$ cat src/rtl/mem_arbiter.sv
// Round-robin arbiter between instruction fetch (port 0) and LSU (port 1) onto one
// memory port; one transaction in flight, response routed back to its issuer.
package core_pkg;
    localparam int Xlen     = 32;
    localparam int MaskBits = Xlen / 8;
endpackage

module mem_arbiter
    import core_pkg::*;
(
    input  logic                clk_i,
    input  logic                rst_i,
    input  logic                req0_valid_i,
    output logic                req0_ready_o,
    input  logic [Xlen-1:0]     req0_addr_i,
    input  logic [Xlen-1:0]     req0_wdata_i,
    input  logic [MaskBits-1:0] req0_wmask_i,
    output logic [Xlen-1:0]     req0_rdata_o,
    output logic                req0_rvalid_o,
    input  logic                req1_valid_i,
    output logic                req1_ready_o,
    input  logic [Xlen-1:0]     req1_addr_i,
    input  logic [Xlen-1:0]     req1_wdata_i,
    input  logic [MaskBits-1:0] req1_wmask_i,
    output logic [Xlen-1:0]     req1_rdata_o,
    output logic                req1_rvalid_o,
    output logic                mem_valid_o,
    input  logic                mem_ready_i,
    output logic [Xlen-1:0]     mem_addr_o,
    output logic [Xlen-1:0]     mem_wdata_o,
    output logic [MaskBits-1:0] mem_wmask_o,
    input  logic [Xlen-1:0]     mem_rdata_i,
    input  logic                mem_rvalid_i
);

    typedef enum logic [1:0] {
        ST_IDLE  = 2'd0,
        ST_ISSUE = 2'd1,
        ST_WAIT  = 2'd2
    } state_e;

    state_e              state_q, state_d;
    logic                owner_q, owner_d;
    logic                last_q, last_d;
    logic [Xlen-1:0]     addr_q, addr_d;
    logic [Xlen-1:0]     wdata_q, wdata_d;
    logic [MaskBits-1:0] wmask_q, wmask_d;
    logic                winner;

    always_comb begin
        state_d       = state_q;
        owner_d       = owner_q;
        last_d        = last_q;
        addr_d        = addr_q;
        wdata_d       = wdata_q;
        wmask_d       = wmask_q;
        req0_ready_o  = 1'b0;
        req1_ready_o  = 1'b0;
        req0_rvalid_o = 1'b0;
        req1_rvalid_o = 1'b0;
        mem_valid_o   = 1'b0;
        // On a tie the port not granted last time wins; otherwise the lone requester.
        winner = (req0_valid_i && req1_valid_i) ? ~last_q : req1_valid_i;

        case (state_q)
            ST_IDLE: begin
                // Grants and responses are suppressed while reset is held so nothing is lost.
                if (!rst_i && (req0_valid_i || req1_valid_i)) begin
                    req0_ready_o = ~winner;
                    req1_ready_o = winner;
                    owner_d      = winner;
                    last_d       = winner;
                    addr_d       = winner ? req1_addr_i  : req0_addr_i;
                    wdata_d      = winner ? req1_wdata_i : req0_wdata_i;
                    wmask_d      = winner ? req1_wmask_i : req0_wmask_i;
                    state_d      = ST_ISSUE;
                end
            end
            ST_ISSUE: begin
                mem_valid_o = 1'b1;
                if (mem_ready_i) begin
                    state_d = ST_WAIT;
                end
            end
            ST_WAIT: begin
                if (mem_rvalid_i && !rst_i) begin
                    req0_rvalid_o = ~owner_q;
                    req1_rvalid_o = owner_q;
                    state_d       = ST_IDLE;
                end
            end
            default: state_d = ST_IDLE;
        endcase
    end

    always_ff @(posedge clk_i) begin
        if (rst_i) begin
            state_q <= ST_IDLE;
            owner_q <= 1'b0;
            last_q  <= 1'b1;
            addr_q  <= '0;
            wdata_q <= '0;
            wmask_q <= '0;
        end else begin
            state_q <= state_d;
            owner_q <= owner_d;
            last_q  <= last_d;
            addr_q  <= addr_d;
            wdata_q <= wdata_d;
            wmask_q <= wmask_d;
        end
    end

    assign mem_addr_o   = addr_q;
    assign mem_wdata_o  = wdata_q;
    assign mem_wmask_o  = wmask_q;
    assign req0_rdata_o = mem_rdata_i;
    assign req1_rdata_o = mem_rdata_i;

endmodule

$ cat config.mk
export PLATFORM = asap7
export DESIGN_NAME = mem_arbiter
export DESIGN_NICKNAME = d
export VERILOG_FILES = /design/src/rtl/mem_arbiter.sv
export SDC_FILE = /design/constraint.sdc
export NUM_CORES = 1
export LEC_CHECK = 0
export ABC_AREA = 0
export BUFFER_PORTS_ARGS = -buffer_cell BUFx2_ASAP7_75t_R
export CELL_PAD_IN_SITES_DETAIL_PLACEMENT = 0
export CELL_PAD_IN_SITES_GLOBAL_PLACEMENT = 1
export CORE_ASPECT_RATIO = 1.2
export CORE_MARGIN = 0.5
export CORE_UTILIZATION = 30
export CORNER = TC
export DETAILED_ROUTE_END_ITERATION = 8
export PLACE_DENSITY = 0.88
export RECOVER_POWER = 25
export SLEW_MARGIN = 0
export SYNTH_ARGS = -nofsm -noshare
export SYNTH_HDL_FRONTEND = slang
export SYNTH_SLANG_ARGS = --single-unit
$ cat constraint.sdc
# times in ps, capacitances in fF
create_clock -name clk_i -period 693 [get_ports clk_i]
set_clock_uncertainty 5 [all_clocks]
set_input_delay 103.95 -clock clk_i [delete_from_list [all_inputs] [get_ports clk_i]]
set_output_delay 103.95 -clock clk_i [all_outputs]
set_load 2 [all_outputs]
---- Word-level counts from Yosys, hierarchy flattened ----
Cells that the tools add are included.
storage, ports and cells
  flip-flop bits (word level) ............. 72
  bits of input ports ..................... 174
  output and inout bits ................... 137
  logic and storage cells ................. 39
operators by class
  equal/unequal tests ..................... 5
  bitwise gates (word level) .............. 3
  reductions and logical operators ........ 8
  mux-type cells .......................... 17
operators with widths
  cell                number
  $mux 32             2
  $mux 1              10
  $mux 2              3
  $ne 2x2->1 const B  3
  $pmux 2 s3          1
  $mux 4              1
  $logic_and 1x1->1   3
  $not 1->1           3
  $reduce_and 3->1    1
  $eq 2x1->1 const B  1
  $eq 2x2->1 const B  1
  $logic_not 2->1     1
  $reduce_and 2->1    1
  $logic_not 1->1     1
  $logic_or 1x1->1    1

---- Depth between registers and ports, before layout ----
Gate-level depths: netlist of run 1.
  depth after elaboration ................. 5
  mapped depth ............................ 7
  mapped depth without buffers ............ 4

---- Worst setup path after synthesis of run 1 ----
No wires, ideal clock.
  kind .................................... in2out
  from .................................... input req0_valid_i
  to ...................................... output req1_ready_o
  path buffers ............................ 3
  setup slack ............................. 352.1 ps
  data required time ...................... 584.0 ps
  arrival ................................. 232.0 ps
  cell stages on the path ................. 6
  path through ............................ NOR2x1 OR3x1 BUFx3 BUFx12f BUFx3 NOR2x1
between the ends
  longest elaborated chain between the ends .. 4
  elaborated cells between the ends (all ways) .. 6
  classes of those cells .................. mux (3); reduce/logical (3)
RTL lines
  element                                                       RTL line  source
  start, declared                                               13        input logic req0_valid_i,
  $logic_and 1x1->1 / $logic_or 1x1->1 (equally long branches)  63, 68
  $mux 1 / $logic_and 1x1->1 (equally long branches)            63, 68
  $mux 1 *                                                      68        if (!rst_i && (req0_valid_i || req1_valid_i)) begin
  $mux 1 *                                                      65        case (state_q)
  end, declared                                                 21        output logic req1_ready_o,
Mark *: on every way between the ends. The rest lies on a longest branch, timed or not.

---- Worst setup path in the final report of run 1 ----
  from .................................... register state_q[0]
  to ...................................... register wdata_q[22], in the netlist mem_wdata_o[22]
between the ends
  longest elaborated chain between the ends .. 2
RTL lines
  element                     RTL line  source
  start, declared             42        state_e state_q, state_d;
  start signal, assigned      105       state_q <= state_d;
  $logic_not 2->1             65
  $reduce_and 2->1 (no line)  -
  end signal, assigned        109       wdata_q <= wdata_d;
  end, declared               46        logic [Xlen-1:0] wdata_q, wdata_d;
Every way passes these cells.
A chain may end at the register's enable or synchronous reset.

==> flow_metrics.env, run 1 <==
export IMPL_placed_cells=769
export IMPL_cts_clk_slew_worst_paths_ps=23
export IMPL_synth_top_area_share_pct=35.1
export IMPL_reg2regPathDepth=5
export IMPL_grt_overflow_total=0
export IMPL_p_switching_mw=0.0981
export IMPL_fin_nets=840
export IMPL_area_growth_pct=23.0
export IMPL_dp_hpwl_um=945
export IMPL_synth_cell_types=19
export IMPL_ant_nets=0
export IMPL_p_leak_nw=63.7
export IMPL_insertedDiodeCount=0
export IMPL_grt_max_degree=118
export IMPL_worst_setup_path_end_kind="flip-flop"
export IMPL_viasPerCell=6.26
export IMPL_gp_congestion=0.546
export IMPL_hold_buffers=0
export IMPL_switching_share_pct=27.8
export IMPL_rows=57
export IMPL_slowest_delay_ps=77
export IMPL_port_buffers=214
export IMPL_setup_tns_ps=0
export IMPL_pwr_share_comb_pct=27.6
export IMPL_slew_violations=73
export IMPL_top_layer_used="M6"
export IMPL_stdcell_count=785
export IMPL_vias=4913
export IMPL_whs_path_depth=2
export IMPL_r2r_start="state_q[0]"
export IMPL_required_ps=747
export IMPL_chipHeight_um=16.5
export IMPL_dpl_instance_area_sq_um=71.3
export IMPL_wire_per_inst_um=1.73
export IMPL_yosysWarnings=1
export IMPL_cts_resized_gates=0
export IMPL_violations="slew limit"
export IMPL_syn_cell_area_sq_um=59.8
export IMPL_post_cts_setup_buffers=0
export IMPL_grt_usage_pct=7.26
export IMPL_cp_data_arrival_time_ps=475
export IMPL_crit_fanout=117
export IMPL_synth_top_area_cell="DFFHQNx1"
export IMPL_seqPwrFrac_pct=41.7
export IMPL_die_area_sq_um=229
export IMPL_tightest_slew_ps=464
export IMPL_avgSynthCellArea_sq_um=0.111
export IMPL_fmax_mhz=2380
export IMPL_mostFrequentLayoutCells="BUFx2, INVx1, DFFHQNx1"
export IMPL_post_route_min_period_ps=420
export IMPL_core_area_sq_um=198
export IMPL_power_mw=0.353
export IMPL_period_share_pct=60.6
export IMPL_power_density_nw_per_um2=4790
export IMPL_slew_headroom_pct=-45.1
export IMPL_clock_path_buffers=2
export IMPL_outcome="complete, but fails checks"
export IMPL_hold_class="in -> reg"
export IMPL_grt_pass1_wl_um=2110
export IMPL_cp_cell_sequence="NAND2x1 -> OR3x1 -> BUFx6f -> AO21x1 -> OA211x2"
export IMPL_design_area_sq_um=73.6
export IMPL_drive_gt1_share_pct=55.7
export IMPL_final_common_cell="BUFx2"
export IMPL_cts_root_buf="BUFx4"
export IMPL_ctsHtreeMaxLevel=3
export IMPL_start_util_pct=30.3
export IMPL_remaining_drc_errors=0
export IMPL_drv_cap=0
export IMPL_routedLengthm2_um=481
export IMPL_internal_power_mw=0.255
export IMPL_route_m4_wl_um=149
export IMPL_synth_seq_cells=72
export IMPL_cts_tree="done"
export IMPL_worstSetupStartpointType="flip-flop"
export IMPL_setup_viol_count_final=0
export IMPL_clkSinkCount=72
export IMPL_wl_m3_um=598
export IMPL_die_w_um=13.9
export IMPL_wirelength_um=1360
export IMPL_crit_start="state_q[0]"
export IMPL_hold_violations=0
export IMPL_cts_made_buffers=9
export IMPL_hold_start="rst_i"
export IMPL_rsz0062_at_grt="false"
export IMPL_ir_drop_uv=1190
export IMPL_ios=311
export IMPL_cp_slowest_cell="DFFHQNx1"
export IMPL_yosysSeqAreaShare_pct=35.1
export IMPL_grt_pass1_vias=4683
export IMPL_clock_latency_ps=63
export IMPL_syn_inst=538
export IMPL_drt_iter0_drc=71
export IMPL_p_clk_share_pct=30.7
export IMPL_dr_pass1_iters=4
export IMPL_synth_nets=712
export IMPL_whs_ps=50.7
export IMPL_critPathKind="reg -> reg"
export IMPL_yosys_top_cells_area="DFFHQNx1, OA211x2, BUFx2"
-- synth_stat cells --
cell	count
BUFx3	8
BUFx12f	1
AND2x2	69
OR3x1	3
AND5x1	2
AND4x1	1
BUFx2	89
AOI21x1	1
AO21x1	68
BUFx6f	3
AND3x1	1
DFFHQNx1	72
NAND2x1	70
OA211x2	68
OAI21x1	2
INVx1	74
AOI211x1	1
NOR2x1	3
OA21x2	2
-- registers in the layout, summed over array words and instances, names as in the netlist --
name	flops
last_q	1
state_q	2
mem_addr_o	32
mem_wmask_o	4
owner_q	1
mem_wdata_o	32
-- final cells by class --
type | count | area (sq um)
Multi-Input combinational cell | 291 | 27.7
Fill cell | 982 | 124
Clock inverter | 2 | 0.146
Clock buffer | 14 | 2.14
Inverter | 74 | 3.25
Sequential cell | 72 | 21.0
Timing Repair Buffer | 218 | 16.0
Tap cell | 114 | 3.32
-- cells by family (layout without fill, tap and decap cells) --
group           Yosys count  after routing  share of synthesized area, %
simple gates            149            149                          21.9
flops                    72             72                          35.1
compound gates          142            142                          24.4
buf+inv                 175            308                          18.6
-- per-stage QoR --
step           setup slack (ps)  utilization [%]
2_1_floorplan               352                -
3_3_place_gp                277             36.0
3_5_place_dp                276             36.0
4_1_cts                     276             37.2
5_1_grt                     267             37.2
6_report                    273             37.2
-- critical path: cells and delay by family, from the launching register on --
kind                   cells  cell delay, ps
AOI/OAI and AO/OA          2             100
DFF                        1              77
and+or+nand+nor            2              56
buffers and inverters      1              36
-- routing by layer --
layer	vias up	track usage (%)
M6	0	0.311
M1	1921	-
M5	15	4.21
M4	203	3.09
M3	389	13.5
M2	2385	14.9
M7	-	0
-- power groups by stage --
stage	combinational, mW	sequential, mW	clock [mW]
5_1_grt	0.100	0.148	0.114
2_1_floorplan	0.0759	0.151	0
6_report	0.0973	0.147	0.108
3_3_place_gp	0.0947	0.152	0
4_1_cts	0.0951	0.147	0.110
3_5_place_dp	0.0948	0.152	0
-- path summary, 6_finish.rpt --
kind         slack (ps)              end
max                 273  mem_wdata_o[22]
min                  51       state_q[1]
max reg2reg         273  mem_wdata_o[22]
min reg2reg          59          owner_q
Note: power is estimated with default switching activity, not from simulation.
==> run 2: changes to the inputs <==
--- a/config.mk
+++ b/config.mk
@@ -5,7 +5,7 @@
 export SDC_FILE = /design/constraint.sdc
 export NUM_CORES = 1
 export LEC_CHECK = 0
-export ABC_AREA = 0
+export ABC_AREA = 1
 export BUFFER_PORTS_ARGS = -buffer_cell BUFx2_ASAP7_75t_R
 export CELL_PAD_IN_SITES_DETAIL_PLACEMENT = 0
 export CELL_PAD_IN_SITES_GLOBAL_PLACEMENT = 1
@@ -14,7 +14,7 @@
 export CORE_UTILIZATION = 30
 export CORNER = TC
 export DETAILED_ROUTE_END_ITERATION = 8
-export PLACE_DENSITY = 0.88
+export PLACE_DENSITY = 0.85
 export RECOVER_POWER = 25
 export SLEW_MARGIN = 0
 export SYNTH_ARGS = -nofsm -noshare
==> constraint.sdc (replaced) <==
# times in ps, capacitances in fF
create_clock -name clk_i -period 380 [get_ports clk_i]
set_clock_uncertainty 5 [all_clocks]
set_input_delay 57 -clock clk_i [delete_from_list [all_inputs] [get_ports clk_i]]
set_output_delay 57 -clock clk_i [all_outputs]
set_load 2 [all_outputs]
==> run 2 against run 1 <==
  * Design area up 27%
  * The run now ends clean
  * Sequential share of layout area fell by 6.1 points
  * Critical path depth stayed put
  * Area after synthesis is 33% higher
  * Combinational power is 140% higher
  * Power grew 84%
  * Wire length up 34%
  * Clock power up 36%
==> flow_metrics.env, run 2 <==
export IMPL_outcome="finished, final reports clean"
export IMPL_dp_hpwl_um=1260
export IMPL_post_route_min_period_ps=318
export IMPL_grt_pass1_wl_um=2860
export IMPL_route_m4_wl_um=153
export IMPL_fin_ws_ps=61.9
export IMPL_top_layer_used="M6"
export IMPL_ios=311
export IMPL_grt_overflow_total=0
export IMPL_r2r_start="state_q[0]"
export IMPL_routedLengthm2_um=647
export IMPL_dr_pass1_iters=3
export IMPL_reg2regPathDepth=6
export IMPL_mostFrequentLayoutCells="BUFx2, NAND2x1, INVx1"
export IMPL_drive_gt1_share_pct=28.0
export IMPL_setup_tns_ps=0
export IMPL_die_area_sq_um=299
export IMPL_fill_cells=1386
export IMPL_syn_cell_area_sq_um=79.6
export IMPL_insertedDiodeCount=0
export IMPL_gp_congestion=0.542
export IMPL_p_leak_nw=70.4
export IMPL_yosysSeqAreaShare_pct=26.4
export IMPL_final_common_cell="BUFx2"
export IMPL_critPathKind="reg -> out"
export IMPL_required_ps=318
export IMPL_clkSinkCount=72
export IMPL_regArea_sq_um=21.0
export IMPL_async_flop_share_pct=0
export IMPL_clock_path_buffers=2
export IMPL_vias=6037
export IMPL_synth_top_area_cell="DFFHQNx1"
export IMPL_tightest_slew_ps=169
export IMPL_grt_max_degree=72
export IMPL_grt_pass1_vias=6355
export IMPL_regToRegEndpoint="mem_addr_o[18]"
export IMPL_hold_violations=0
export IMPL_drt_iter0_drc=63
export IMPL_cp_data_arrival_time_ps=256
export IMPL_power_density_nw_per_um2=6940
export IMPL_synth_seq_cells=72
export IMPL_synth_xor_area_share_pct=0
export IMPL_setup_viol_count_final=0
export IMPL_crit_fanout=5
export IMPL_ir_drop_uv=1500
export IMPL_yosys_top_cells_area="DFFHQNx1, AOI21x1, NAND2x1"
export IMPL_area_growth_pct=17.3
export IMPL_worst_r2r_setup_slack_ps=98
export IMPL_avgSynthCellArea_sq_um=0.105
export IMPL_viasPerCell=5.94
export IMPL_synthAdderAreaFrac_pct=0
export IMPL_cts_clk_slew_worst_paths_ps=26
export IMPL_yosysWarnings=1
export IMPL_whs_path_depth=3
export IMPL_clock_latency_ps=64
export IMPL_remaining_drc_errors=0
export IMPL_fin_nets=1055
export IMPL_worst_setup_path_end_kind="output port"
export IMPL_synth_comb_area_leader="compound AO/OA/AOI/OAI gates"
export IMPL_start_util_pct=30.7
export IMPL_hold_class="in -> reg"
export IMPL_cts_root_buf="BUFx4"
export IMPL_cts_tree="done"
export IMPL_fmax_mhz=3140
export IMPL_cts_made_buffers=9
export IMPL_rsz0062_at_grt="false"
export IMPL_die_w_um=15.9
export IMPL_core_area_sq_um=260
export IMPL_yosys_area_share_simple_pct=24.1
export IMPL_slew_violations=0
export IMPL_worstSetupStartpointType="flip-flop"
export IMPL_rows=65
export IMPL_hold_end="mem_wdata_o[28]"
export IMPL_ctsHtreeMaxLevel=3
export IMPL_synth_cell_types=13
export IMPL_drv_cap=0
export IMPL_wire_per_inst_um=1.78
export IMPL_synth_most_common_cell="NAND2x1"
export IMPL_synth_nets=935
export IMPL_period_share_pct=83.7
export IMPL_grt_usage_pct=7.56
export IMPL_power_mw=0.649
export IMPL_slew_headroom_pct=47.0
export IMPL_hold_start="req1_wdata_i[28]"
export IMPL_port_buffers=214
export IMPL_synth_compound_area_share_pct=30.7
export IMPL_synth_commonest_cells="NAND2x1, INVx1, AOI21x1, BUFx2, DFFHQNx1"
export IMPL_multi_input_area_sq_um=43.7
export IMPL_wirelength_um=1810
export IMPL_synth_top_area_share_pct=26.4
export IMPL_syn_inst=761
export IMPL_chipHeight_um=18.8
export IMPL_ant_nets=0
export IMPL_pre_cts_ws_ps=87.0
export IMPL_wl_m3_um=872
export IMPL_synthFlopType="DFFHQNx1"
## run 2: cell count changes in the layout (fill, tap and decap cells not counted), sizes merged
cell | before | now
OR3 | 3 | 0
INV | 76 | 148
BUF | 232 | 237
AOI21 | 1 | 138
NOR2 | 3 | 70
AND2 | 69 | 2
AND4 | 1 | 0
OAI21 | 2 | 69
AO21 | 68 | 1
AND3 | 1 | 0
NAND2 | 70 | 145
AOI211 | 1 | 0
OA211 | 68 | 0
## run 2: repair_timing
action                                  CTS  global route
endpoints found under the hold margin     2             0
endpoints found under the setup margin    0             0
resized for setup                         0             0
setup buffers                             0             0
hold buffers                              1             0
## run 2: where the power goes
part           internal (mW)  total [mW]  switching (mW)
Combinational         0.0883       0.233           0.144
Sequential             0.252       0.269          0.0167
Clock                 0.0598       0.147          0.0871
## run 2: cell families after synthesis
family / after synthesis
flops: 72
buf+inv: 260
compound gates: 210
simple gates: 219
## run 2: critical path, cell delays in order, from the launching register on
cell and delay (ps):
DFFHQNx1 72, NAND2x1 29, NOR2x1 29, NAND2x1 28
INVx1 11, BUFx2 22
## run 2: worst max-delay path by stage
stage               start        endpoint  slack, ps  depth (start not counted)
6_report       state_q[0]    req1_ready_o         62                          5
5_1_grt        state_q[0]    req1_ready_o         49                          5
4_1_cts        state_q[0]    req1_ready_o         61                          5
3_5_place_dp        rst_i  mem_addr_o[21]         87                          8
3_3_place_gp        rst_i  mem_addr_o[21]         87                          8
2_1_floorplan      last_q    req1_ready_o        125                          7
## run 2: cell type report
type / instances / area share (%)
timing repair buffer: 225 / 18.2
clock inverter: 4 / 0.359
tap: 130 / 4.06
clock buffer: 12 / 1.31
sequential: 72 / 22.5
multi-input combinational: 429 / 46.7
inverter: 144 / 6.84
## run 2: stage by stage
stage | utilization [%] | std cells | area [sq um] | hold slack [ps]
floorplan | - | 761 | 79.6 | 46.7
global placement | 35.3 | 999 | 91.8 | 62.6
detailed placement | 35.3 | 999 | 91.8 | 63.4
CTS | 36.0 | 1016 | 93.4 | 4.97
global route | 36.0 | 1016 | 93.4 | 1.94
finish | 36.0 | 1016 | 93.4 | 7.87
## run 2: layer usage
| metal | global-route usage, % | up-vias |
|---|---|---|
| M7 | 0 | - |
| M6 | 0.268 | 0 |
| M5 | 3.75 | 31 |
| M4 | 2.42 | 202 |
| M3 | 15.1 | 343 |
| M2 | 15.4 | 2979 |
| M1 | - | 2482 |
==> run 3: changes to the inputs <==
==> constraint.sdc (replaced) <==
# times in ps, capacitances in fF
create_clock -name clk_i -period 280 [get_ports clk_i]
set_clock_uncertainty 5 [all_clocks]
set_input_delay 42 -clock clk_i [delete_from_list [all_inputs] [get_ports clk_i]]
set_output_delay 42 -clock clk_i [all_outputs]
set_load 2 [all_outputs]
==> run 3 against run 2 <==
  * Count of clock-buffer cells in the layout increased by 3
  * Clock power grew 51%
  * Critical path depth grew 2
  * Largest cell class unchanged
==> flow_metrics.env, run 3 (synthesized netlist as in run 2, its figures left out) <==
export IMPL_mostFrequentLayoutCells="BUFx2, NAND2x1, INVx1"
export IMPL_worst_r2r_setup_slack_ps=19
export IMPL_outcome="finished, final reports clean"
export IMPL_grt_overflow_total=0
export IMPL_whs_path_depth=5
export IMPL_period_share_pct=97.3
export IMPL_grt_pass1_vias=6670
export IMPL_reg2regPathDepth=8
export IMPL_setup_viol_count_final=0
export IMPL_gp_congestion=0.536
export IMPL_hold_violations=0
export IMPL_cts_root_buf="BUFx4"
export IMPL_clock_latency_ps=64
export IMPL_grt_max_degree=72
export IMPL_rsz0062_at_grt="true"
export IMPL_ios=311
export IMPL_drive_gt1_share_pct=34.5
export IMPL_hold_start="req0_addr_i[12]"
export IMPL_crit_top_cell="NAND2x1"
export IMPL_final_common_cell="BUFx2"
export IMPL_viasPerCell=5.94
export IMPL_post_route_min_period_ps=272
export IMPL_clkSinkCount=72
export IMPL_vias=6535
export IMPL_cp_cell_sequence="INVx1 -> NAND2x1 -> NAND2x1 -> INVx3 -> NAND2x2 -> INVx2 -> BUFx3"
export IMPL_slowest_delay_ps=52
export IMPL_r2r_start="last_q"
export IMPL_grt_pass1_wl_um=2970
export IMPL_die_area_sq_um=299
export IMPL_core_area_sq_um=260
export IMPL_tightest_slew_ps=163
export IMPL_design_area_sq_um=100
export IMPL_required_ps=233
export IMPL_cp_slowest_cell="DFFHQNx1"
export IMPL_crit_fanout=3
export IMPL_placed_cells=1005
export IMPL_dpl_instance_area_sq_um=92.5
export IMPL_regToRegEndpoint="mem_wdata_o[8]"
export IMPL_power_mw=0.929
export IMPL_dr_pass1_iters=3
export IMPL_fin_ws_ps=7.50
export IMPL_rows=65
export IMPL_insertedDiodeCount=0
export IMPL_wire_per_inst_um=1.70
export IMPL_remaining_drc_errors=0
export IMPL_power_density_nw_per_um2=9250
export IMPL_area_growth_pct=26.0
export IMPL_slew_violations=0
export IMPL_grt_usage_pct=7.75
export IMPL_dp_hpwl_um=1280
export IMPL_p_leak_nw=78.0
export IMPL_hold_end="mem_addr_o[12]"
export IMPL_die_w_um=15.9
export IMPL_whs_ps=6.47
export IMPL_cp_data_arrival_time_ps=226
export IMPL_chipHeight_um=18.8
export IMPL_cts_clk_slew_worst_paths_ps=24
export IMPL_ant_nets=0
export IMPL_ir_drop_uv=2470
export IMPL_worstSetupStartpointType="flip-flop"
export IMPL_final_util_pct=38.6
export IMPL_drv_cap=0
export IMPL_start_util_pct=30.7
export IMPL_fin_nets=1139
export IMPL_stdcell_count=1100
export IMPL_fmax_mhz=3670
export IMPL_cts_made_buffers=9
export IMPL_pre_cts_ws_ps=24.3
export IMPL_slew_headroom_pct=49.1
export IMPL_hold_class="in -> reg"
export IMPL_port_buffers=214
export IMPL_drt_iter0_drc=64
export IMPL_worst_setup_path_end_kind="output port"
export IMPL_ctsHtreeMaxLevel=3
export IMPL_wirelength_um=1870
export IMPL_clock_path_buffers=2
export IMPL_cts_tree="done"
export IMPL_setup_tns_ps=0
export IMPL_critPathKind="reg -> out"
[run 3: cell types whose count changed in the layout (fill, tap and decap cells not counted), sizes merged]
| cell | before | now |
|---|---|---|
| INV | 148 | 145 |
| BUF | 237 | 324 |
[run 3: how the worst max path moves through the flow]
stage,from,endpoint,slack (ps),cells after the start
finish,last_q,req1_ready_o,8,7
global route,last_q,req1_ready_o,-9,7
CTS,last_q,req1_ready_o,0.6,7
detailed placement,rst_i,mem_wdata_o[6],24,7
global placement,rst_i,mem_wdata_o[10],25,7
floorplan,last_q,mem_wdata_o[24],34,8
[run 3: power by group]
group / internal, mW / leakage (nW) / switching (mW) / total, mW
Clock: 0.109 / 2.17 / 0.113 / 0.222
Sequential: 0.343 / 16.2 / 0.0225 / 0.365
Combinational: 0.138 / 59.6 / 0.203 / 0.341
[run 3: cell type report]
| type | instances | area (sq um) |
|---|---|---|
| clock buffer | 15 | 1.71 |
| clock inverter | 1 | 0.0729 |
| fill | 1361 | 159 |
| inverter | 144 | 6.40 |
| multi-input combinational | 429 | 43.8 |
| sequential | 72 | 21.0 |
| tap | 130 | 3.79 |
| timing repair buffer | 309 | 23.6 |
[run 3: worst max-delay path: cells and delay by family, from the launching register on]
family                 cells  cell delay (ps)
buffers and inverters      4               56
AND/OR/NAND/NOR            3               52
flip-flops                 1               52
[run 3: repair_timing]
action,CTS,global route
setup buffers,3,4
resized for setup,2,3
hold endpoints to repair,70,0
hold buffers,72,0
setup endpoints to repair,1,2
gates cloned,0,0
pin swaps,2,5
[run 3: routing by layer]
| metal | wire, um | part of all wire (%) | vias to the layer above | GRT usage [%] |
|---|---|---|---|---|
| M1 | - | - | 2650 | - |
| M2 | 681 | 36 | 3282 | 16.3 |
| M3 | 912 | 49 | 370 | 15.7 |
| M4 | 144 | 7.7 | 204 | 1.74 |
| M5 | 128 | 6.8 | 29 | 3.83 |
| M6 | 4 | 0.21 | 0 | 0.268 |
| M7 | 0 | 0 | - | 0 |
